Note: the PDK is modified. The flow below ran on ASAP7 with modified .lib files, in which the cells' delays, pin capacitances and power were randomly rescaled. The results are therefore not those of the original ASAP7. The other PDK files (.lef, .gds, wire RC) are unchanged.

$ cat src/rtl/fpu_conv_d2h_pipe_if.sv
// fpu_conv_d2h_pipe_if
// Bundles the handshake and data signals of the double-to-half converter.
//   hold      : pipeline-wide stall
//   iValid    : source operand valid
//   regValFRm : Binary64 source operand
//   rndMode   : 0 = round-to-nearest-even, 1 = truncate toward zero
//   oValid    : result valid
//   regValFRn : Binary16 result
//   oFlags    : {inexact, underflow, overflow}
// master = producer of operands / consumer of results, slave = the converter.
interface fpu_conv_d2h_pipe_if;
  logic        hold;
  logic        iValid;
  logic [63:0] regValFRm;
  logic        rndMode;
  logic        oValid;
  logic [15:0] regValFRn;
  logic [2:0]  oFlags;

  modport master (
    output hold, iValid, regValFRm, rndMode,
    input  oValid, regValFRn, oFlags
  );

  modport slave (
    input  hold, iValid, regValFRm, rndMode,
    output oValid, regValFRn, oFlags
  );
endinterface

$ cat src/rtl/fpu_conv_d2h_pipe.sv
// fpu_conv_d2h_pipe
// Two-stage Binary64 -> Binary16 converter.
// Stage 1 unpacks and classifies the operand; stage 2 rounds and packs.
// Results whose magnitude falls below the half normal range flush to zero.
// Ports:
//   clock : core clock, rising edge
//   reset : synchronous active-high reset (wins over hold)
//   bus   : fpu_conv_d2h_pipe_if.slave (hold, iValid, regValFRm, rndMode,
//           oValid, regValFRn, oFlags)
module fpu_conv_d2h_pipe (
  input  logic                  clock,
  input  logic                  reset,
  fpu_conv_d2h_pipe_if.slave    bus
);

  typedef enum logic [2:0] {
    CLS_ZERO  = 3'd0,
    CLS_INF   = 3'd1,
    CLS_NAN   = 3'd2,
    CLS_FLUSH = 3'd3,
    CLS_BIG   = 3'd4,
    CLS_NORM  = 3'd5
  } cls_e;

  // Double exponents 1..1008 are below the half normal range and
  // 1039 and above are beyond it.
  function automatic cls_e classify(input logic [10:0] e, input logic [51:0] m);
    cls_e c;
    if (e == 11'd0) begin
      c = CLS_ZERO;
    end else if (e == 11'h7FF) begin
      c = (m == 52'd0) ? CLS_INF : CLS_NAN;
    end else if (e <= 11'd1008) begin
      c = CLS_FLUSH;
    end else if (e >= 11'd1039) begin
      c = CLS_BIG;
    end else begin
      c = CLS_NORM;
    end
    return c;
  endfunction

  // Stage 1 unpack
  logic [10:0] in_exp_s;
  logic [51:0] in_man_s;
  logic [4:0]  in_eh_s;

  assign in_exp_s = bus.regValFRm[62:52];
  assign in_man_s = bus.regValFRm[51:0];
  // e - 1008 modulo 32: 1008 = 31*32 + 16, so only the low five bits matter.
  assign in_eh_s  = in_exp_s[4:0] - 5'd16;

  logic        s1_valid_r;
  logic        s1_sign_r;
  cls_e        s1_cls_r;
  logic [4:0]  s1_eh_r;
  logic [9:0]  s1_mh_r;
  logic        s1_lsb_r;
  logic        s1_guard_r;
  logic        s1_sticky_r;
  logic        s1_rnd_r;
  logic        s1_nz_r;

  // Stage 1 register: capture the classified operand when not stalled.
  always_ff @(posedge clock) begin
    if (reset) begin
      s1_valid_r  <= 1'b0;
      s1_sign_r   <= 1'b0;
      s1_cls_r    <= CLS_ZERO;
      s1_eh_r     <= 5'd0;
      s1_mh_r     <= 10'd0;
      s1_lsb_r    <= 1'b0;
      s1_guard_r  <= 1'b0;
      s1_sticky_r <= 1'b0;
      s1_rnd_r    <= 1'b0;
      s1_nz_r     <= 1'b0;
    end else if (!bus.hold) begin
      s1_valid_r  <= bus.iValid;
      s1_sign_r   <= bus.regValFRm[63];
      s1_cls_r    <= classify(in_exp_s, in_man_s);
      s1_eh_r     <= in_eh_s;
      s1_mh_r     <= in_man_s[51:42];
      s1_lsb_r    <= in_man_s[42];
      s1_guard_r  <= in_man_s[41];
      s1_sticky_r <= |in_man_s[40:0];
      s1_rnd_r    <= bus.rndMode;
      s1_nz_r     <= |in_man_s;
    end else begin
      s1_valid_r  <= s1_valid_r;
    end
  end

  // Stage 2 round: a mantissa carry ripples naturally into the exponent field.
  logic        inc_s;
  logic [14:0] sum_s;
  logic        inexact_s;

  assign inc_s     = ~s1_rnd_r & s1_guard_r & (s1_sticky_r | s1_lsb_r);
  assign sum_s     = {s1_eh_r, s1_mh_r} + {14'd0, inc_s};
  assign inexact_s = s1_guard_r | s1_sticky_r;

  logic [15:0] res_s;
  logic [2:0]  flags_s;

  // Stage 2 pack: select result and flags by operand class.
  always_comb begin
    res_s   = 16'h0000;
    flags_s = 3'b000;
    case (s1_cls_r)
      CLS_NORM: begin
        if (sum_s[14:10] == 5'h1F) begin
          res_s   = {s1_sign_r, 5'h1F, 10'h000};
          flags_s = {inexact_s, 1'b0, 1'b1};
        end else begin
          res_s   = {s1_sign_r, sum_s};
          flags_s = {inexact_s, 1'b0, 1'b0};
        end
      end
      CLS_BIG: begin
        res_s   = {s1_sign_r, (s1_rnd_r ? 15'h7BFF : 15'h7C00)};
        flags_s = 3'b101;
      end
      CLS_FLUSH: begin
        res_s   = {s1_sign_r, 15'h0000};
        flags_s = 3'b110;
      end
      CLS_ZERO: begin
        res_s   = {s1_sign_r, 15'h0000};
        flags_s = s1_nz_r ? 3'b110 : 3'b000;
      end
      CLS_INF: begin
        res_s   = {s1_sign_r, 15'h7C00};
        flags_s = 3'b000;
      end
      CLS_NAN: begin
        // Quiet the NaN and keep the upper payload bits.
        res_s   = {s1_sign_r, 5'h1F, 1'b1, s1_mh_r[8:0]};
        flags_s = 3'b000;
      end
      default: begin
        res_s   = 16'h0000;
        flags_s = 3'b000;
      end
    endcase
  end

  logic        out_valid_r;
  logic [15:0] out_res_r;
  logic [2:0]  out_flags_r;

  // Stage 2 register: publish the packed result when not stalled.
  always_ff @(posedge clock) begin
    if (reset) begin
      out_valid_r <= 1'b0;
      out_res_r   <= 16'h0000;
      out_flags_r <= 3'b000;
    end else if (!bus.hold) begin
      out_valid_r <= s1_valid_r;
      out_res_r   <= res_s;
      out_flags_r <= flags_s;
    end else begin
      out_valid_r <= out_valid_r;
    end
  end

  assign bus.oValid    = out_valid_r;
  assign bus.regValFRn = out_res_r;
  assign bus.oFlags    = out_flags_r;

endmodule

$ cat src/flat_wrapper.sv
// flat-port wrapper written by rule: the top's interface ports become plain ports
module fpu_conv_d2h_pipe_flat 
  (clock, reset, bus_hold, bus_iValid, bus_regValFRm, bus_rndMode, bus_oValid, bus_regValFRn, bus_oFlags);
  fpu_conv_d2h_pipe_if bus_i ();
  input  logic clock;
  input  logic reset;
  input wire logic [$bits(bus_i.hold)-1:0] bus_hold;
  input wire logic [$bits(bus_i.iValid)-1:0] bus_iValid;
  input wire logic [$bits(bus_i.regValFRm)-1:0] bus_regValFRm;
  input wire logic [$bits(bus_i.rndMode)-1:0] bus_rndMode;
  output wire logic [$bits(bus_i.oValid)-1:0] bus_oValid;
  output wire logic [$bits(bus_i.regValFRn)-1:0] bus_regValFRn;
  output wire logic [$bits(bus_i.oFlags)-1:0] bus_oFlags;
  assign bus_i.hold = bus_hold;
  assign bus_i.iValid = bus_iValid;
  assign bus_i.regValFRm = bus_regValFRm;
  assign bus_i.rndMode = bus_rndMode;
  assign bus_oValid = bus_i.oValid;
  assign bus_regValFRn = bus_i.regValFRn;
  assign bus_oFlags = bus_i.oFlags;
  fpu_conv_d2h_pipe u_core (.clock(clock), .reset(reset), .bus(bus_i));
endmodule
$ cat config.mk
export PLATFORM = asap7
export DESIGN_NAME = fpu_conv_d2h_pipe_flat
export DESIGN_NICKNAME = d
export VERILOG_FILES = /design/src/rtl/fpu_conv_d2h_pipe_if.sv /design/src/rtl/fpu_conv_d2h_pipe.sv /design/src/flat_wrapper.sv
export SDC_FILE = /design/constraint.sdc
export NUM_CORES = 1
export LEC_CHECK = 0
export BUFFER_PORTS_ARGS = -buffer_cell BUFx2_ASAP7_75t_R
export CAP_MARGIN = 20
export CORE_MARGIN = 1
export CORE_UTILIZATION = 54
export CORNER = TC
export CTS_BUF_LIST = BUFx4_ASAP7_75t_R
export DETAILED_ROUTE_END_ITERATION = 7
export PLACE_DENSITY = 0.85
export SKIP_LAST_GASP = 1
export SYNTH_ARGS = -nofsm -noshare
export SYNTH_HDL_FRONTEND = slang
export SYNTH_SLANG_ARGS = --single-unit
export TC_NLDM_LIB_FILES = /design/modified/asap7sc7p5t_AO_RVT_TT_nldm_211120.lib /design/modified/asap7sc7p5t_INVBUF_RVT_TT_nldm_220122.lib /design/modified/asap7sc7p5t_OA_RVT_TT_nldm_211120.lib /design/modified/asap7sc7p5t_SIMPLE_RVT_TT_nldm_211120.lib /design/modified/asap7sc7p5t_SEQ_RVT_TT_nldm_220123.lib
$ cat constraint.sdc
# times in ps, capacitances in fF
create_clock -name clock -period 746 [get_ports clock]
set_clock_uncertainty 5 [all_clocks]
set_input_delay 149.2 -clock clock [delete_from_list [all_inputs] [get_ports clock]]
set_output_delay 149.2 -clock clock [all_outputs]
set_load 5 [all_outputs]
$ cat asap7_excerpts/config.mk
# From asap7/config.mk (excerpt)
# The design's config.mk overrides what is set with ?=.
export DONT_USE_CELLS          = *x1p*_ASAP7* *xp*_ASAP7*
export DONT_USE_CELLS          += SDF* ICG*
export IO_PLACER_H             ?= M4
export IO_PLACER_V             ?= M5
export MIN_ROUTING_LAYER       ?= M2
export MIN_CLK_ROUTING_LAYER   ?= M4
export MAX_ROUTING_LAYER       ?= M7
$ cat asap7_excerpts/tech.lef
# From asap7/lef/asap7_tech_1x_201209.lef (excerpt)
LAYER M1
  TYPE ROUTING ;
  DIRECTION VERTICAL ;
  PITCH 0.036 ;
  WIDTH 0.018 ;
END M1
LAYER M2
  TYPE ROUTING ;
  DIRECTION HORIZONTAL ;
  WIDTH 0.018 ;
  PITCH 0.045 0.036 ;
END M2
LAYER M3
  TYPE ROUTING ;
  DIRECTION VERTICAL ;
  PITCH 0.036 ;
  WIDTH 0.018 ;
END M3
LAYER M4
  TYPE ROUTING ;
  DIRECTION HORIZONTAL ;
  PITCH 0.048 ;
  WIDTH 0.024 ;
END M4
LAYER M5
  TYPE ROUTING ;
  DIRECTION VERTICAL ;
  PITCH 0.048 ;
  WIDTH 0.024 ;
END M5
LAYER M6
  TYPE ROUTING ;
  DIRECTION HORIZONTAL ;
  PITCH 0.064 ;
  WIDTH 0.032 ;
END M6
LAYER M7
  TYPE ROUTING ;
  DIRECTION VERTICAL ;
  PITCH 0.064 ;
  WIDTH 0.032 ;
  TYPE ROUTING ;
  DIRECTION VERTICAL ;
END M7
# From asap7/lef/asap7sc7p5t_28_R_1x_220121a.lef (excerpt)
SITE asap7sc7p5t
  CLASS CORE ;
  SIZE 0.054 BY 0.270 ;
END asap7sc7p5t
$ cat asap7_excerpts/setRC.tcl
# From asap7/setRC.tcl (excerpt)
# kohm/um and fF/um, for estimates until the routed wires are extracted.
set_layer_rc -layer M2 -resistance 4.62311E-02 -capacitance 1.84542E-01
set_layer_rc -layer M3 -resistance 3.63251E-02 -capacitance 1.53955E-01
set_layer_rc -layer M4 -resistance 2.03083E-02 -capacitance 1.89434E-01
set_layer_rc -layer M5 -resistance 1.93005E-02 -capacitance 1.71593E-01
set_layer_rc -layer M6 -resistance 1.18619E-02 -capacitance 1.76146E-01
set_layer_rc -layer M7 -resistance 1.25311E-02 -capacitance 1.47030E-01
set_wire_rc -signal -resistance 3.23151E-02 -capacitance 1.73323E-01
set_wire_rc -clock -resistance 5.13971E-02 -capacitance 1.44549E-01
$ cat asap7_excerpts/modified/cells.lib
/* modified .lib (not the original values) */
/* Excerpt of the modified library that the flow read. Cells: for some kinds of gate, the type with
   the most total area after synthesis of the first run. It also covers part of the worst setup path
   after layout of the first run. Delay tables are given for some arcs of that path, cut to the rows
   and columns near its slews and loads. Where several tables fit an arc's edges, the slowest sets
   its delay; tables that set no delay on this path are left out. Further tables are examples, with
   their first few index points only. Units and nominal conditions, the same in each file, are given
   once. Everything else is left out. */
/* /design/modified/asap7sc7p5t_AO_RVT_TT_nldm_211120.lib (modified) */
library (asap7sc7p5t_AO_RVT_TT_nldm_211120) {
  delay_model : table_lookup;
  capacitive_load_unit (1,ff);
  leakage_power_unit : "1pW";
  time_unit : "1ps";
  voltage_unit : "1V";
  nom_voltage : 0.7;
  lu_table_template (delay_template_7x7_x1) {
    variable_1 : input_net_transition;
    variable_2 : total_output_net_capacitance;
  }
  cell (AOI221x1_ASAP7_75t_R) {
    area : 0.20412;
    leakage_power () {
      value : 163.504;
    }
    pin (Y) {
      direction : output;
      function : "(!A1 * !B1 * !C) + (!A1 * !B2 * !C) + (!A2 * !B1 * !C) + (!A2 * !B2 * !C)";
      timing () {
        related_pin : "B1";
        timing_sense : negative_unate;
        timing_type : combinational;
        when : "(A1 * !A2 * B2 * !C)";
        cell_fall (delay_template_7x7_x1) {
          index_1 ("10, 20, 40");
          index_2 ("0.72, 1.44, 2.88");
          values ( \
            "21.0992, 27.3618, 39.4549", \
            "25.6589, 31.9026, 44.139", \
            "33.4361, 41.0615, 53.7457" \
          );
        }
      }
    }
    pin (A1) {
      direction : input;
      capacitance : 1.15578;
    }
    pin (A2) {
      direction : input;
      capacitance : 1.09446;
    }
    pin (B1) {
      direction : input;
      capacitance : 1.15537;
    }
    pin (B2) {
      direction : input;
      capacitance : 1.10185;
    }
    pin (C) {
      direction : input;
      capacitance : 1.13872;
    }
  }
}
/* /design/modified/asap7sc7p5t_INVBUF_RVT_TT_nldm_220122.lib (modified) */
library (asap7sc7p5t_INVBUF_RVT_TT_nldm_211120) {
  lu_table_template (delay_template_7x7_x1) {
    variable_1 : input_net_transition;
    variable_2 : total_output_net_capacitance;
  }
  cell (BUFx2_ASAP7_75t_R) {
    area : 0.0729;
    leakage_power () {
      value : 190.996;
    }
    pin (Y) {
      direction : output;
      function : "A";
    }
    pin (A) {
      direction : input;
      capacitance : 0.715934;
    }
  }
  cell (BUFx3_ASAP7_75t_R) {
    area : 0.08748;
    pin (Y) {
      direction : output;
      function : "A";
      timing () {
        related_pin : "A";
        timing_sense : positive_unate;
        timing_type : combinational;
        cell_rise (delay_template_7x7_x1) {
          index_1 ("40, 80");
          index_2 ("5.76, 11.52");
          values ( \
            "45.9079, 57.1238", \
            "56.1725, 67.397" \
          );
        }
      }
    }
    pin (A) {
      direction : input;
      capacitance : 0.843651;
    }
  }
  cell (INVx1_ASAP7_75t_R) {
    area : 0.04374;
    leakage_power () {
      value : 65.9949;
    }
    pin (Y) {
      direction : output;
      function : "!A";
      timing () {
        related_pin : "A";
        timing_sense : negative_unate;
        timing_type : combinational;
        cell_rise (delay_template_7x7_x1) {
          index_1 ("5, 10, 20");
          index_2 ("0.72, 1.44");
          values ( \
            "9.67001, 13.7777", \
            "12.1791, 16.2623", \
            "16.2305, 21.376" \
          );
        }
      }
    }
    pin (A) {
      direction : input;
      capacitance : 0.768711;
    }
  }
}
/* /design/modified/asap7sc7p5t_OA_RVT_TT_nldm_211120.lib (modified) */
library (asap7sc7p5t_OA_RVT_TT_nldm_211120) {
  lu_table_template (delay_template_7x7_x1) {
    variable_1 : input_net_transition;
    variable_2 : total_output_net_capacitance;
  }
  power_lut_template (power_template_7x7_x1) {
    variable_1 : input_transition_time;
    variable_2 : total_output_net_capacitance;
  }
  cell (OA211x2_ASAP7_75t_R) {
    area : 0.11664;
    leakage_power () {
      value : 318.476;
    }
    pin (Y) {
      direction : output;
      function : "(A1 * B * C) + (A2 * B * C)";
      timing () {
        related_pin : "A1";
        timing_sense : positive_unate;
        timing_type : combinational;
        cell_rise (delay_template_7x7_x1) {
          index_1 ("5, 10, 20");
          index_2 ("1.44, 2.88");
          values ( \
            "44.5441, 51.6331", \
            "46.9299, 54.0278", \
            "52.1706, 59.2428" \
          );
        }
      }
      internal_power () {
        related_pin : "C";
        when : "(!A1 * A2 * B)";
        rise_power (power_template_7x7_x1) {
          index_1 ("5, 10");
          index_2 ("1.44, 2.88");
          values ( \
            "0.237186, 0.244977", \
            "0.234702, 0.242668" \
          );
        }
      }
    }
    pin (A1) {
      direction : input;
      capacitance : 0.756543;
    }
    pin (A2) {
      direction : input;
      capacitance : 0.801207;
    }
    pin (B) {
      direction : input;
      capacitance : 0.610409;
    }
    pin (C) {
      direction : input;
      capacitance : 0.626904;
    }
  }
}
/* /design/modified/asap7sc7p5t_SIMPLE_RVT_TT_nldm_211120.lib (modified) */
library (asap7sc7p5t_SIMPLE_RVT_TT_nldm_211120) {
  lu_table_template (delay_template_7x7_x1) {
    variable_1 : input_net_transition;
    variable_2 : total_output_net_capacitance;
  }
  power_lut_template (power_template_7x7_x1) {
    variable_1 : input_transition_time;
    variable_2 : total_output_net_capacitance;
  }
  cell (AND2x2_ASAP7_75t_R) {
    area : 0.08748;
    leakage_power () {
      value : 200.713;
    }
    pin (Y) {
      direction : output;
      function : "(A * B)";
    }
    pin (A) {
      direction : input;
      capacitance : 0.691156;
    }
    pin (B) {
      direction : input;
      capacitance : 0.75264;
    }
  }
  cell (AND5x1_ASAP7_75t_R) {
    area : 0.11664;
    pin (Y) {
      direction : output;
      function : "(A * B * C * D * E)";
      timing () {
        related_pin : "D";
        timing_sense : positive_unate;
        timing_type : combinational;
        cell_rise (delay_template_7x7_x1) {
          index_1 ("5, 10, 20");
          index_2 ("5.76, 11.52, 23.04");
          values ( \
            "101.643, 141.408, 218.593", \
            "103.497, 143.263, 220.428", \
            "106.542, 146.327, 223.486" \
          );
        }
      }
    }
    pin (A) {
      direction : input;
      capacitance : 0.737099;
    }
    pin (B) {
      direction : input;
      capacitance : 0.668757;
    }
    pin (C) {
      direction : input;
      capacitance : 0.66743;
    }
    pin (D) {
      direction : input;
      capacitance : 0.669487;
    }
    pin (E) {
      direction : input;
      capacitance : 0.722184;
    }
  }
  cell (NAND2x1_ASAP7_75t_R) {
    area : 0.08748;
    leakage_power () {
      value : 112.22;
    }
    pin (Y) {
      direction : output;
      function : "(!A) + (!B)";
      timing () {
        related_pin : "A";
        timing_sense : negative_unate;
        timing_type : combinational;
        cell_rise (delay_template_7x7_x1) {
          index_1 ("5, 10, 20");
          index_2 ("0.72, 1.44, 2.88");
          values ( \
            "10.6884, 13.7415, 19.6965", \
            "12.4553, 15.6086, 21.5437", \
            "16.2232, 19.3171, 25.3257" \
          );
        }
      }
    }
    pin (A) {
      direction : input;
      capacitance : 1.49518;
    }
    pin (B) {
      direction : input;
      capacitance : 1.4954;
    }
  }
  cell (NOR2x1_ASAP7_75t_R) {
    area : 0.08748;
    leakage_power () {
      value : 120.632;
    }
    pin (Y) {
      direction : output;
      function : "(!A * !B)";
      timing () {
        related_pin : "A";
        timing_sense : negative_unate;
        timing_type : combinational;
        cell_rise (delay_template_7x7_x1) {
          index_1 ("5, 10, 20");
          index_2 ("0.72, 1.44");
          values ( \
            "14.1491, 18.4264", \
            "16.4414, 20.7524", \
            "20.0809, 24.8779" \
          );
        }
      }
    }
    pin (A) {
      direction : input;
      capacitance : 1.13154;
    }
    pin (B) {
      direction : input;
      capacitance : 1.14941;
    }
  }
  cell (OR4x1_ASAP7_75t_R) {
    area : 0.10206;
    leakage_power () {
      value : 228.285;
    }
    pin (Y) {
      direction : output;
      function : "(A) + (B) + (C) + (D)";
      timing () {
        related_pin : "A";
        timing_sense : positive_unate;
        timing_type : combinational;
        cell_fall (delay_template_7x7_x1) {
          index_1 ("20, 40, 80");
          index_2 ("1.44, 2.88");
          values ( \
            "48.6916, 56.9221", \
            "55.8212, 63.9874", \
            "66.8806, 75.5959" \
          );
        }
      }
      timing () {
        related_pin : "D";
        timing_sense : positive_unate;
        timing_type : combinational;
        cell_fall (delay_template_7x7_x1) {
          index_1 ("10, 20, 40, 80");
          index_2 ("0.72, 1.44, 2.88, 5.76, 11.52");
          values ( \
            "47.1058, 52.1785, 60.4259, 74.2413, 98.8738", \
            "49.4363, 54.5351, 62.7816, 76.5883, 101.225", \
            "53.7015, 58.7855, 66.9903, 80.7926, 105.423", \
            "59.8227, 65.0656, 73.5958, 87.6236, 112.474" \
          );
        }
      }
      internal_power () {
        related_pin : "D";
        rise_power (power_template_7x7_x1) {
          index_1 ("5, 10");
          index_2 ("0.72, 1.44, 2.88");
          values ( \
            "0.153912, 0.160245, 0.16576", \
            "0.148993, 0.155023, 0.160811" \
          );
        }
      }
    }
    pin (A) {
      direction : input;
      capacitance : 0.643869;
    }
    pin (B) {
      direction : input;
      capacitance : 0.596003;
    }
    pin (C) {
      direction : input;
      capacitance : 0.591599;
    }
    pin (D) {
      direction : input;
      capacitance : 0.612611;
    }
  }
  cell (XNOR2x2_ASAP7_75t_R) {
    area : 0.16038;
    leakage_power () {
      value : 416.305;
    }
    pin (Y) {
      direction : output;
      function : "(A * B) + (!A * !B)";
    }
    pin (A) {
      direction : input;
      capacitance : 1.23527;
    }
    pin (B) {
      direction : input;
      capacitance : 1.19424;
    }
  }
  cell (XOR2x2_ASAP7_75t_R) {
    area : 0.16038;
    pin (Y) {
      direction : output;
      function : "(A * !B) + (!A * B)";
      timing () {
        related_pin : "B";
        timing_sense : negative_unate;
        timing_type : combinational;
        when : "A";
        cell_rise (delay_template_7x7_x1) {
          index_1 ("20, 40");
          index_2 ("1.44, 2.88, 5.76");
          values ( \
            "37.7394, 41.5295, 48.0387", \
            "43.6157, 47.4716, 53.9766" \
          );
        }
      }
    }
    pin (A) {
      direction : input;
      capacitance : 1.16946;
    }
    pin (B) {
      direction : input;
      capacitance : 1.23448;
    }
  }
}
/* /design/modified/asap7sc7p5t_SEQ_RVT_TT_nldm_220123.lib (modified) */
library (asap7sc7p5t_SEQ_RVT_TT_nldm_220123) {
  lu_table_template (delay_template_7x7) {
    variable_1 : input_net_transition;
    variable_2 : total_output_net_capacitance;
  }
  power_lut_template (passive_power_template_7x1) {
    variable_1 : input_transition_time;
  }
  cell (DFFHQNx1_ASAP7_75t_R) {
    area : 0.2916;
    leakage_power () {
      value : 438.798;
    }
    pin (QN) {
      direction : output;
      function : "IQN";
      timing () {
        related_pin : "CLK";
        timing_sense : non_unate;
        timing_type : rising_edge;
        cell_fall (delay_template_7x7) {
          index_1 ("40, 80");
          index_2 ("2.88, 5.76");
          values ( \
            "116.202, 136.963", \
            "129.13, 149.904" \
          );
        }
      }
    }
    pin (CLK) {
      direction : input;
      capacitance : 0.621904;
      internal_power () {
        when : "(!D * !QN)";
        fall_power (passive_power_template_7x1) {
          index_1 ("5, 10");
          values ( \
            "0.883709, 0.878424" \
          );
        }
      }
    }
    pin (D) {
      direction : input;
      capacitance : 0.732057;
    }
    ff (IQN,IQNN) {
      clocked_on : "CLK";
      next_state : "!D";
    }
  }
}
(results with the modified .lib)
# ---- Word-level counts from Yosys, hierarchy flattened
# Cells that the tools add are included.
dict set report totals {
  register_bits 45
  latch_bits 0
  mem_bits_rw 0
  romBits 0
  input_bits 69
  output_inout_bits 20
  elab_cells 46
  memories 0
}
dict set report op_classes {
  n_addsub 2
  n_mul 0
  div_mod_pow 0
  order_cmp 2
  eq_ne 7
  shifts 0
  n_mux 11
  bitwise_logic 5
  reduce_logical 6
}
# cell count
set ops {}
lappend ops {{one-hot mux 16 bit (5 select lines)} 1}
lappend ops {{zero test 52 bit} 1}
lappend ops {{OR reduction 52 bit} 1}
lappend ops {{OR reduction 41 bit} 1}
lappend ops {{adder 15 x 1 -> 15 bit} 1}
lappend ops {{two-way mux 15 bit} 1}
lappend ops {{two-way mux 3 bit} 4}
lappend ops {{one-hot mux 3 bit (4 select lines)} 1}
lappend ops {{== test 11 bit, second input constant} 1}
lappend ops {{greater-or-equal comparator 11 bit, second input constant} 1}
lappend ops {{<= comparator 11 x 10 -> 1 bit, second input constant} 1}
lappend ops {{zero test 11 bit} 1}
lappend ops {{two-way mux 11 bit} 1}
lappend ops {{== test 3 x 2 -> 1 bit, second input constant} 2}
lappend ops {{== test 3 bit, second input constant} 2}
lappend ops {{== test 5 bit, second input constant} 1}
lappend ops {{subtractor 5 bit, second input constant} 1}
lappend ops {{== test 3 x 1 -> 1 bit, second input constant} 1}
lappend ops {{zero test 3 bit} 1}
lappend ops {{bitwise AND 1 bit} 2}
lappend ops {{two-way mux 1 bit} 2}
lappend ops {{two-way mux 2 bit} 1}
lappend ops {{bitwise OR 1 bit} 2}
lappend ops {{OR reduction 2 bit} 1}
lappend ops {{inverter 1 bit} 1}

# ---- Depth between registers and ports, before layout
# Gate-level depths: netlist of the first run.
dict set report logic_depth {
  depth_word 7
  depth_mapped 9
  mapped_depth_nobuf 7
}

# ---- Least setup slack after synthesis of the first run
# No wires, ideal clock.
dict set report synth_timing {
  path_kind {register to register}
  startpoint {register u_core.s1_mh_r[3]}
  endpoint {register u_core.out_flags_r[0], in the netlist u_core.bus.oFlags[0]}
  t_arrival_ps 537.5
  required_ps 705.6
  path_slack_ps 168.1
  path_stages_with_launch 9
  cell_sequence {DFFHQNx1 -> OR4x1 -> OR4x1 -> BUFx3 -> OR4x1 -> XOR2x2 -> AND5x1 -> OA211x2 -> OA21x2}
}
dict set report synth_via {
  elab_chain_len 4
}
# element line_no
set synth_lines {}
lappend synth_lines {{start: declaration} fpu_conv_d2h_pipe.sv:57} ;# logic [9:0] s1_mh_r;
lappend synth_lines {{start signal: assignment} fpu_conv_d2h_pipe.sv:82} ;# s1_mh_r <= in_man_s[51:42];
lappend synth_lines {{adder 15 x 1 -> 15 bit} fpu_conv_d2h_pipe.sv:99} ;# assign sum_s = {s1_eh_r, s1_mh_r} + {14'd0, inc_s};
lappend synth_lines {{== test 5 bit} fpu_conv_d2h_pipe.sv:111} ;# if (sum_s[14:10] == 5'h1F) begin
lappend synth_lines {{two-way mux 1 bit} fpu_conv_d2h_pipe.sv:111}
lappend synth_lines {{one-hot mux 3 bit (4 select lines)} fpu_conv_d2h_pipe.sv:109} ;# case (s1_cls_r)
lappend synth_lines {{end signal: assignment} fpu_conv_d2h_pipe.sv:160} ;# out_flags_r <= flags_s;
lappend synth_lines {{end: declaration} fpu_conv_d2h_pipe.sv:149} ;# logic [2:0] out_flags_r;
# Every way passes these cells.
# A chain may end at the register's enable or synchronous reset.

# ---- Worst setup path in the final report of the first run
dict set report layout_timing {
  startpoint {register u_core.s1_mh_r[0]}
  endpoint {register u_core.out_res_r[1], in the netlist u_core.bus.regValFRn[1]}
}
dict set report layout_via {
  elab_chain_len 4
}
# element line_no
set layout_lines {}
lappend layout_lines {{adder 15 x 1 -> 15 bit (*)} fpu_conv_d2h_pipe.sv:99}
lappend layout_lines {{== test 5 bit} fpu_conv_d2h_pipe.sv:111}
lappend layout_lines {{two-way mux 15 bit (*)} fpu_conv_d2h_pipe.sv:111}
lappend layout_lines {{one-hot mux 16 bit (5 select lines) (*)} fpu_conv_d2h_pipe.sv:109}
lappend layout_lines {{end signal: assignment} fpu_conv_d2h_pipe.sv:159} ;# out_res_r <= res_s;
lappend layout_lines {{end: declaration} fpu_conv_d2h_pipe.sv:148} ;# logic [15:0] out_res_r;
# Every way passes the cells marked *; elsewhere a longest branch is shown, timed or not.

# ---- Cells and area after synthesis of the first run, for the excerpt's cell types
# cell_type count total_area_um2
set synth_cell_usage {}
lappend synth_cell_usage {DFFHQNx1 44 12.830}
lappend synth_cell_usage {OA211x2 31 3.616}
lappend synth_cell_usage {OR4x1 24 2.449}
lappend synth_cell_usage {AOI221x1 10 2.041}
lappend synth_cell_usage {INVx1 41 1.793}
lappend synth_cell_usage {NAND2x1 16 1.400}
lappend synth_cell_usage {BUFx2 16 1.166}
lappend synth_cell_usage {AND2x2 9 0.787}
lappend synth_cell_usage {XNOR2x2 4 0.642}
lappend synth_cell_usage {NOR2x1 6 0.525}
lappend synth_cell_usage {XOR2x2 3 0.481}
lappend synth_cell_usage {AND5x1 1 0.117}
lappend synth_cell_usage {BUFx3 1 0.087}
lappend synth_cell_usage {{types not in the excerpt (12)} 85 8.179}
lappend synth_cell_usage {{all cells} 291 36.115}

# ---- Worst setup path after layout of the first run, arc by arc
# Extracted parasitics: loads include the wires, and delays are computed at the effective capacitance, not at the whole load.
dict set report layout_launch {
  path_kind {register to register}
  launch_clk_at_ps 90.1
}
# cell_type arc edge_in_out input_wire_delay_ps in_slew_ps load_cap_fF arc_delay_ps t_out_ps
set layout_arcs {}
lappend layout_arcs {DFFHQNx1 {CLK to QN} {rise to fall} 0.0 44.3 4.52 129.2 219.3}
lappend layout_arcs {OR4x1 {A to Y} {fall to fall} 0.3 79.3 2.20 71.1 290.7}
lappend layout_arcs {OR4x1 {D to Y} {fall to fall} 0.2 32.9 6.53 81.9 372.9}
lappend layout_arcs {OR4x1 {D to Y} {fall to fall} 1.4 70.1 1.27 62.2 436.5}
lappend layout_arcs {XOR2x2 {B to Y} {fall to rise} 0.1 24.5 1.55 39.3 475.9}
lappend layout_arcs {AND5x1 {D to Y} {rise to rise} 0.1 14.3 1.82 77.5 553.5}
lappend layout_arcs {BUFx3 {A to Y} {rise to rise} 0.1 44.0 8.27 50.8 604.5}
lappend layout_arcs {AO21x1 {B to Y} {rise to rise} 2.4 43.7 1.33 37.4 644.3}
lappend layout_arcs {AOI221x1 {B1 to Y} {rise to fall} 0.2 23.6 0.78 27.6 672.0}
dict set report layout_path_end {
  t_arrival_ps 672.1
  required_ps 815.9
  path_slack_ps 143.8
}

(results with the modified .lib)
==> run_summary.xml, run 1 <==
<?xml version="1.0" encoding="UTF-8"?>
<metrics>
  <group name="layout">
    <metric name="fillCellCount" unit="">352</metric>
    <metric name="mostFrequentLayoutCells" unit="">BUFx2_ASAP7_75t_R, DFFHQNx1_ASAP7_75t_R, INVx1_ASAP7_75t_R, OA211x2_ASAP7_75t_R, OR4x1_ASAP7_75t_R</metric>
    <metric name="antenna_cells" unit="">0</metric>
    <metric name="synthToLayoutAreaGrowth" unit="%">21.9</metric>
    <metric name="drive_gt1_frac" unit="">0.461</metric>
    <metric name="design.final.nets" unit="">441</metric>
    <metric name="final_cell_count_no_fill" unit="">431</metric>
    <metric name="layout.cells.most_common" unit="">BUFx2_ASAP7_75t_R</metric>
    <metric name="final_cell_area" unit="sq um">44.0</metric>
  </group>
  <group name="power_and_ir_drop">
    <metric name="power_per_cell_area" unit="nW/um^2">4810</metric>
    <metric name="static-leakage-power" unit="nW">63.6</metric>
    <metric name="vdd_ir_drop_max" unit="V">0.00121</metric>
  </group>
  <group name="synth">
    <metric name="ys_seq_area_frac" unit="">0.355</metric>
    <metric name="fraction_of_the_mapped_netlist_area_in_adder_cells" unit="">0</metric>
    <metric name="ys.warnings.count" unit="">1</metric>
    <metric name="yosys_register_bits" unit="">44</metric>
    <metric name="post_synth_instance_area" unit="sq um">36.1</metric>
    <metric name="yosysUniqueCellTypes" unit="">25</metric>
    <metric name="yosys.area_share.simple" unit="">0.268</metric>
    <metric name="synth_comb_area_leader" unit="">simple AND/OR/NAND/NOR gates</metric>
    <metric name="syn-instance-count" unit="">291</metric>
    <metric name="fraction_of_the_mapped_netlist_area_in_compound_gates" unit="">0.257</metric>
    <metric name="synth_xor_area_frac" unit="">0.0311</metric>
    <metric name="synthesis.area_per_instance" unit="sq um">0.124</metric>
    <metric name="syn_nets" unit="">360</metric>
  </group>
  <group name="cts">
    <metric name="cts_hold_repair.buffers" unit="">0</metric>
    <metric name="clk_latency" unit="ps">92</metric>
    <metric name="root_buffer" unit="">BUFx4_ASAP7_75t_R</metric>
    <metric name="cts-buffers-inserted" unit="">5</metric>
    <metric name="cts_setup_buffers" unit="">0</metric>
    <metric name="clock-sinks" unit="">44</metric>
    <metric name="post_cts_resize_count" unit="">0</metric>
    <metric name="cts.htree.levels" unit="">2</metric>
    <metric name="cts.path.max_buffers" unit="">2</metric>
    <metric name="tritoncts" unit="">built</metric>
    <metric name="clk_pin_slew" unit="ps">47</metric>
  </group>
  <group name="sta">
    <metric name="maxClockFrequency" unit="MHz">1660</metric>
    <metric name="final_setup_violations" unit="">0</metric>
    <metric name="finalHoldViolations" unit="">0</metric>
    <metric name="finalCritPeriodShare" unit="">0.807</metric>
    <metric name="timing.slew.headroom" unit="">0.452</metric>
    <metric name="finalMaxSlewViolations" unit="">0</metric>
    <metric name="setup_total_negative_slack" unit="ps">0</metric>
    <metric name="grt_setup_unrepaired" unit="">false</metric>
    <metric name="worst_slack" unit="ps">144</metric>
    <metric name="tightest_slew" unit="ps">175</metric>
    <metric name="fin_crit" unit="ps">602</metric>
  </group>
  <group name="drt">
    <metric name="post_drt_via_cell_ratio" unit="">6.90</metric>
    <metric name="detailroute.via_count" unit="">2975</metric>
    <metric name="detail-route-antenna-nets" unit="">0</metric>
    <metric name="initialDrtViolationCount" unit="">95</metric>
    <metric name="route.detailed.drc" unit="">0</metric>
    <metric name="wl" unit="microns">746</metric>
    <metric name="drt_first_pass_iters" unit="">4</metric>
    <metric name="post_dr_wirelength_cell" unit="microns">1.73</metric>
  </group>
  <group name="die">
    <metric name="die_w" unit="microns">10.2</metric>
    <metric name="boundaryPins" unit="">89</metric>
    <metric name="floorplan.rows" unit="">29</metric>
    <metric name="core_area" unit="sq um">63.4</metric>
    <metric name="design.die.area" unit="sq um">104</metric>
    <metric name="starting_utilization_of_the_core_area" unit="">0.569</metric>
    <metric name="chipHeight" unit="microns">10.2</metric>
  </group>
  <group name="hold_path">
    <metric name="hold_path_startpoint" unit="">bus_iValid</metric>
    <metric name="min_delay_path_depth" unit="">2</metric>
    <metric name="hold-path-endpoint" unit="">u_core.s1_valid_r$_SDFFE_PP0N_</metric>
    <metric name="min-delay-path-class" unit="">input pin to flip-flop</metric>
  </group>
  <group name="worst_setup_path">
    <metric name="worst_setup_path_end_kind" unit="">flip-flop</metric>
    <metric name="r2r-end" unit="">u_core.bus.regValFRn[1]$_SDFFE_PP0N_</metric>
    <metric name="timing.critical_path.cells" unit="">OR4x1 -&gt; OR4x1 -&gt; OR4x1 -&gt; XOR2x2 -&gt; AND5x1 -&gt; BUFx3 -&gt; AO21x1 -&gt; AOI221x1</metric>
    <metric name="worst_setup_path_type" unit="">flip-flop to flip-flop</metric>
    <metric name="regToRegSetupSlack" unit="ps">144</metric>
    <metric name="most_used_cell_cp" unit="">OR4x1_ASAP7_75t_R</metric>
    <metric name="worst_path_max_delay_cell" unit="">DFFHQNx1_ASAP7_75t_R</metric>
    <metric name="worst-r2r-cell-count" unit="">8</metric>
    <metric name="worst_ep_arrival_time" unit="ps">672</metric>
    <metric name="critical_path.max_stage_delay" unit="ps">129</metric>
    <metric name="critical_path_peak_fanout" unit="">10</metric>
    <metric name="worstSetupStartpointType" unit="">flip-flop</metric>
    <metric name="worst_ep_required_time" unit="ps">816</metric>
    <metric name="rr_startpoint" unit="">u_core.s1_mh_r[0]$_SDFFE_PP0N_</metric>
  </group>
  <group name="grt">
    <metric name="grt_max_degree" unit="">54</metric>
    <metric name="groute.usage.overall" unit="">0.0910</metric>
    <metric name="first_global_vias" unit="">2826</metric>
    <metric name="grt_first_pass_wirelength" unit="microns">1210</metric>
    <metric name="grt_overflow_total" unit="">0</metric>
  </group>
  <group name="placement">
    <metric name="numPortBuffers" unit="">88</metric>
    <metric name="dpl_cell_area" unit="sq um">43.2</metric>
    <metric name="detailed_place_hpwl" unit="microns">593</metric>
    <metric name="gpl.final_weighted_congestion" unit="">0.541</metric>
    <metric name="placedCellCount" unit="">423</metric>
    <metric name="place_worst_setup_slack" unit="ps">159</metric>
  </group>
  <group name="outcome">
    <metric name="outcome" unit="">finished clean</metric>
  </group>
  <group name="run">
    <metric name="drv_cap" unit="">0</metric>
  </group>
</metrics>
## power breakdown
| group | internal (mW) | total, mW | switching [mW] |
|---|---|---|---|
| Combinational | 0.0234 | 0.0430 | 0.0195 |
| Clock | 0.0181 | 0.0496 | 0.0315 |
| Sequential | 0.114 | 0.119 | 0.00556 |
## metrics by stage
| step | total power, mW | hold WS, ps | utilization |
|---|---|---|---|
| floorplan | 0.155 | 98.8 | - |
| global placement | 0.167 | 105 | 0.682 |
| detailed placement | 0.167 | 104 | 0.682 |
| CTS | 0.212 | 93.4 | 0.694 |
| global route | 0.216 | 90.9 | 0.694 |
| finish | 0.212 | 93.1 | 0.694 |
## critical path: cells and delay by family, from the launching register on
kind                   cells  cell delay [ps]
AO/OA/AOI/OAI              2               65
XOR/XNOR                   1               39
buffers and inverters      1               51
flip-flops                 1              129
AND/OR/NAND/NOR            4              293
## cell type report
| cell class | instances | area, sq um | area share |
|---|---|---|---|
| clock inverter | 3 | 0.277 | 0.00629 |
| tap | 58 | 1.69 | 0.0384 |
| timing repair buffer | 92 | 6.84 | 0.155 |
| inverter | 41 | 1.79 | 0.0407 |
| multi-input combinational | 188 | 20.1 | 0.456 |
| clock buffer | 5 | 0.510 | 0.0116 |
| sequential | 44 | 12.8 | 0.291 |
## sequential cells by signal (all words and copies together) (netlist names)
name                  flops
u_core.s1_nz_r            1
u_core.s1_sticky_r        1
u_core.bus.oFlags         3
u_core.s1_eh_r            5
u_core.s1_valid_r         1
u_core.s1_guard_r         1
u_core.s1_mh_r           10
u_core.s1_rnd_r           1
u_core.s1_sign_r          1
u_core.bus.regValFRn     16
u_core.bus.oValid         1
u_core.s1_cls_r           3
## synthesized netlist by cell type
master,n,share of area
AND2x2_ASAP7_75t_R,9,0.022
AND3x1_ASAP7_75t_R,5,0.012
AND4x1_ASAP7_75t_R,3,0.0085
AND5x1_ASAP7_75t_R,1,0.0032
AO21x1_ASAP7_75t_R,15,0.036
AO221x1_ASAP7_75t_R,2,0.0081
AO32x1_ASAP7_75t_R,1,0.0032
AOI21x1_ASAP7_75t_R,3,0.0097
AOI221x1_ASAP7_75t_R,10,0.057
BUFx2_ASAP7_75t_R,16,0.032
BUFx3_ASAP7_75t_R,1,0.0024
BUFx6f_ASAP7_75t_R,1,0.0040
DFFHQNx1_ASAP7_75t_R,44,0.36
INVx1_ASAP7_75t_R,41,0.050
NAND2x1_ASAP7_75t_R,16,0.039
NOR2x1_ASAP7_75t_R,6,0.015
OA211x2_ASAP7_75t_R,31,0.10
OA21x2_ASAP7_75t_R,14,0.040
OAI21x1_ASAP7_75t_R,1,0.0032
OR2x2_ASAP7_75t_R,11,0.027
OR3x1_ASAP7_75t_R,23,0.056
OR4x1_ASAP7_75t_R,24,0.068
OR5x1_ASAP7_75t_R,6,0.019
XNOR2x2_ASAP7_75t_R,4,0.018
XOR2x2_ASAP7_75t_R,3,0.013
## cells by family after synthesis
family                 after synthesis
buffers and inverters               59
AO/OA/AOI/OAI                       77
AND/OR/NAND/NOR                    104
XOR/XNOR                             7
flip-flops                          44
## worst max path at each step
stage                                   startpoint                                    to  slack [ps]  cells past startpoint
global route        u_core.s1_mh_r[0]$_SDFFE_PP0N_  u_core.bus.regValFRn[5]$_SDFFE_PP0N_         132                      8
CTS                 u_core.s1_mh_r[0]$_SDFFE_PP0N_  u_core.bus.regValFRn[1]$_SDFFE_PP0N_         148                      8
detailed placement  u_core.s1_mh_r[0]$_SDFFE_PP0N_  u_core.bus.regValFRn[1]$_SDFFE_PP0N_         159                      8
floorplan           u_core.s1_mh_r[3]$_SDFFE_PP0N_     u_core.bus.oFlags[0]$_SDFFE_PP0N_         168                      8
finish              u_core.s1_mh_r[0]$_SDFFE_PP0N_  u_core.bus.regValFRn[1]$_SDFFE_PP0N_         144                      8
global placement    u_core.s1_mh_r[0]$_SDFFE_PP0N_  u_core.bus.regValFRn[2]$_SDFFE_PP0N_         170                      8
## per-layer routing
metal,up-vias,wire length (microns),GRT usage
M7,-,0,0
M6,0,0,0
M5,0,43,0.0411
M4,44,108,0.0516
M3,183,320,0.166
M2,1536,273,0.190
M1,1212,-,-
No activity file was read; power rests on OpenSTA's default activity.
==> run 2: changes to the inputs <==
- CORE_UTILIZATION: 54 -> 48
- PLACE_DENSITY: 0.85 -> 0.8
- clock period: 746 -> 494 ps (I/O delays scaled with it)
(results with the modified .lib)
==> run_summary.xml, run 2 (synthesis gave the netlist of run 1 again) <==
<?xml version="1.0" encoding="UTF-8"?>
<metrics>
  <group name="outcome">
    <metric name="outcome" unit="">complete, but fails checks</metric>
    <metric name="failed_checks" unit="">setup timing</metric>
  </group>
  <group name="placement">
    <metric name="place_worst_setup_slack" unit="ps">-28.3</metric>
    <metric name="dpl_cell_area" unit="sq um">45.8</metric>
    <metric name="placedCellCount" unit="">452</metric>
    <metric name="detailed_place_hpwl" unit="microns">659</metric>
    <metric name="numPortBuffers" unit="">88</metric>
    <metric name="gpl.final_weighted_congestion" unit="">0.564</metric>
  </group>
  <group name="cts">
    <metric name="cts_hold_repair.buffers" unit="">0</metric>
    <metric name="root_buffer" unit="">BUFx4_ASAP7_75t_R</metric>
    <metric name="clock-sinks" unit="">44</metric>
    <metric name="cts.htree.levels" unit="">2</metric>
    <metric name="clk_pin_slew" unit="ps">45</metric>
    <metric name="clk_latency" unit="ps">90</metric>
    <metric name="cts.path.max_buffers" unit="">2</metric>
    <metric name="cts-buffers-inserted" unit="">5</metric>
    <metric name="tritoncts" unit="">built</metric>
  </group>
  <group name="sta">
    <metric name="finalCritPeriodShare" unit="">1.06</metric>
    <metric name="fin_crit" unit="ps">525</metric>
    <metric name="final_setup_violations" unit="">11</metric>
    <metric name="finalHoldViolations" unit="">0</metric>
    <metric name="worst_slack" unit="ps">-30.5</metric>
    <metric name="finalMaxSlewViolations" unit="">0</metric>
    <metric name="worst_hold_check_slack" unit="ps">45.4</metric>
    <metric name="maxClockFrequency" unit="MHz">1910</metric>
    <metric name="setup_total_negative_slack" unit="ps">-204</metric>
    <metric name="timing.slew.headroom" unit="">0.523</metric>
    <metric name="tightest_slew" unit="ps">153</metric>
    <metric name="grt_setup_unrepaired" unit="">true</metric>
  </group>
  <group name="layout">
    <metric name="antenna_cells" unit="">0</metric>
    <metric name="largest_register_ffs" unit="">16</metric>
    <metric name="drive_gt1_frac" unit="">0.499</metric>
    <metric name="share_of_the_core_filled_with_cells_in_the_final_layout" unit="">0.645</metric>
    <metric name="mostFrequentLayoutCells" unit="">BUFx2_ASAP7_75t_R, DFFHQNx1_ASAP7_75t_R, INVx1_ASAP7_75t_R, OA211x2_ASAP7_75t_R, BUFx3_ASAP7_75t_R</metric>
    <metric name="final_cell_area" unit="sq um">46.7</metric>
    <metric name="fillCellCount" unit="">411</metric>
    <metric name="layout.cells.most_common" unit="">BUFx2_ASAP7_75t_R</metric>
    <metric name="final_cell_count_no_fill" unit="">461</metric>
    <metric name="design.final.nets" unit="">467</metric>
    <metric name="synthToLayoutAreaGrowth" unit="%">29.2</metric>
  </group>
  <group name="die">
    <metric name="design.die.area" unit="sq um">114</metric>
    <metric name="boundaryPins" unit="">89</metric>
    <metric name="floorplan.rows" unit="">31</metric>
    <metric name="die_w" unit="microns">10.7</metric>
    <metric name="chipHeight" unit="microns">10.7</metric>
    <metric name="core_area" unit="sq um">72.3</metric>
    <metric name="starting_utilization_of_the_core_area" unit="">0.499</metric>
  </group>
  <group name="worst_setup_path">
    <metric name="worstSetupStartpointType" unit="">flip-flop</metric>
    <metric name="critical_path.max_stage_delay" unit="ps">105</metric>
    <metric name="timing.critical_path.cells" unit="">OR4x1 -&gt; OR4x1 -&gt; OR3x1 -&gt; XOR2x2 -&gt; AND5x2 -&gt; OA211x2 -&gt; OA21x2</metric>
    <metric name="worst_path_max_delay_cell" unit="">DFFHQNx1_ASAP7_75t_R</metric>
    <metric name="worst_ep_required_time" unit="ps">556</metric>
    <metric name="worst_setup_path_type" unit="">flip-flop to flip-flop</metric>
    <metric name="worst_ep_arrival_time" unit="ps">587</metric>
    <metric name="critical_path_peak_fanout" unit="">3</metric>
    <metric name="critical-path-top-delay-family" unit="">simple AND/OR/NAND/NOR gates</metric>
    <metric name="most_used_cell_cp" unit="">OR4x1_ASAP7_75t_R</metric>
    <metric name="crit_buf_inv" unit="">0</metric>
    <metric name="worst_setup_path_end_kind" unit="">flip-flop</metric>
  </group>
  <group name="power_and_ir_drop">
    <metric name="static-leakage-power" unit="nW">68.9</metric>
    <metric name="vdd_ir_drop_max" unit="V">0.00186</metric>
    <metric name="power_per_cell_area" unit="nW/um^2">6930</metric>
    <metric name="power.total" unit="uW">323</metric>
  </group>
  <group name="drt">
    <metric name="drt_first_pass_iters" unit="">4</metric>
    <metric name="post_dr_wirelength_cell" unit="microns">1.71</metric>
    <metric name="route.detailed.drc" unit="">0</metric>
    <metric name="initialDrtViolationCount" unit="">57</metric>
    <metric name="routed.top_layer" unit="">M5</metric>
    <metric name="wl" unit="microns">790</metric>
    <metric name="wl_m4" unit="microns">103</metric>
    <metric name="detail-route-antenna-nets" unit="">0</metric>
    <metric name="detailroute.via_count" unit="">3105</metric>
    <metric name="route.m3.wl" unit="microns">362</metric>
    <metric name="post_drt_via_cell_ratio" unit="">6.74</metric>
    <metric name="wl_m2" unit="microns">276</metric>
  </group>
  <group name="grt">
    <metric name="grt_overflow_total" unit="">0</metric>
    <metric name="first_global_vias" unit="">3076</metric>
    <metric name="grt_max_degree" unit="">18</metric>
    <metric name="grt_first_pass_wirelength" unit="microns">1310</metric>
    <metric name="groute.usage.overall" unit="">0.0883</metric>
  </group>
  <group name="hold_path">
    <metric name="min-delay-path-class" unit="">input pin to flip-flop</metric>
  </group>
  <group name="run">
    <metric name="drv_cap" unit="">0</metric>
  </group>
</metrics>
==> run 2: routing by layer <==
layer	GRT usage	vias to the layer above
M7	0	-
M6	0	0
M5	0.0353	0
M4	0.0408	49
M3	0.174	199
M2	0.182	1593
M1	-	1264
==> run 2: area by class of cell <==
class / count / area, sq um / share of cell area
inverter: 41 / 1.79 / 0.0384
tap: 62 / 1.81 / 0.0387
clock inverter: 3 / 0.233 / 0.00500
clock buffer: 5 / 0.510 / 0.0109
multi-input combinational: 188 / 20.3 / 0.434
timing repair buffer: 118 / 9.23 / 0.198
sequential: 44 / 12.8 / 0.275
==> run 2: repair_timing <==
item                                    4_1_cts  5_1_grt
pin swaps                                     6        5
setup buffers                                 1        0
endpoints found under the setup margin       11       11
gates resized for setup                       1        1
==> run 2: power breakdown <==
part,leakage [nW],switching (mW),internal (mW)
Sequential,19.0,0.00473,0.172
Clock,1.17,0.0450,0.0263
Combinational,48.7,0.0351,0.0405
==> run 2: worst paths after layout <==
check | start | end | slack, ps | cells past startpoint
hold / removal | bus_iValid | u_core.s1_valid_r$_SDFFE_PP0N_ | 45 | 2
setup / recovery | u_core.s1_mh_r[1]$_SDFFE_PP0N_ | u_core.bus.oFlags[0]$_SDFFE_PP0N_ | -31 | 7
hold reg to reg | u_core.bus.regValFRn[6]$_SDFFE_PP0N_ | u_core.bus.regValFRn[6]$_SDFFE_PP0N_ | 103 | 1
setup reg to reg | u_core.s1_mh_r[1]$_SDFFE_PP0N_ | u_core.bus.oFlags[0]$_SDFFE_PP0N_ | -31 | 7
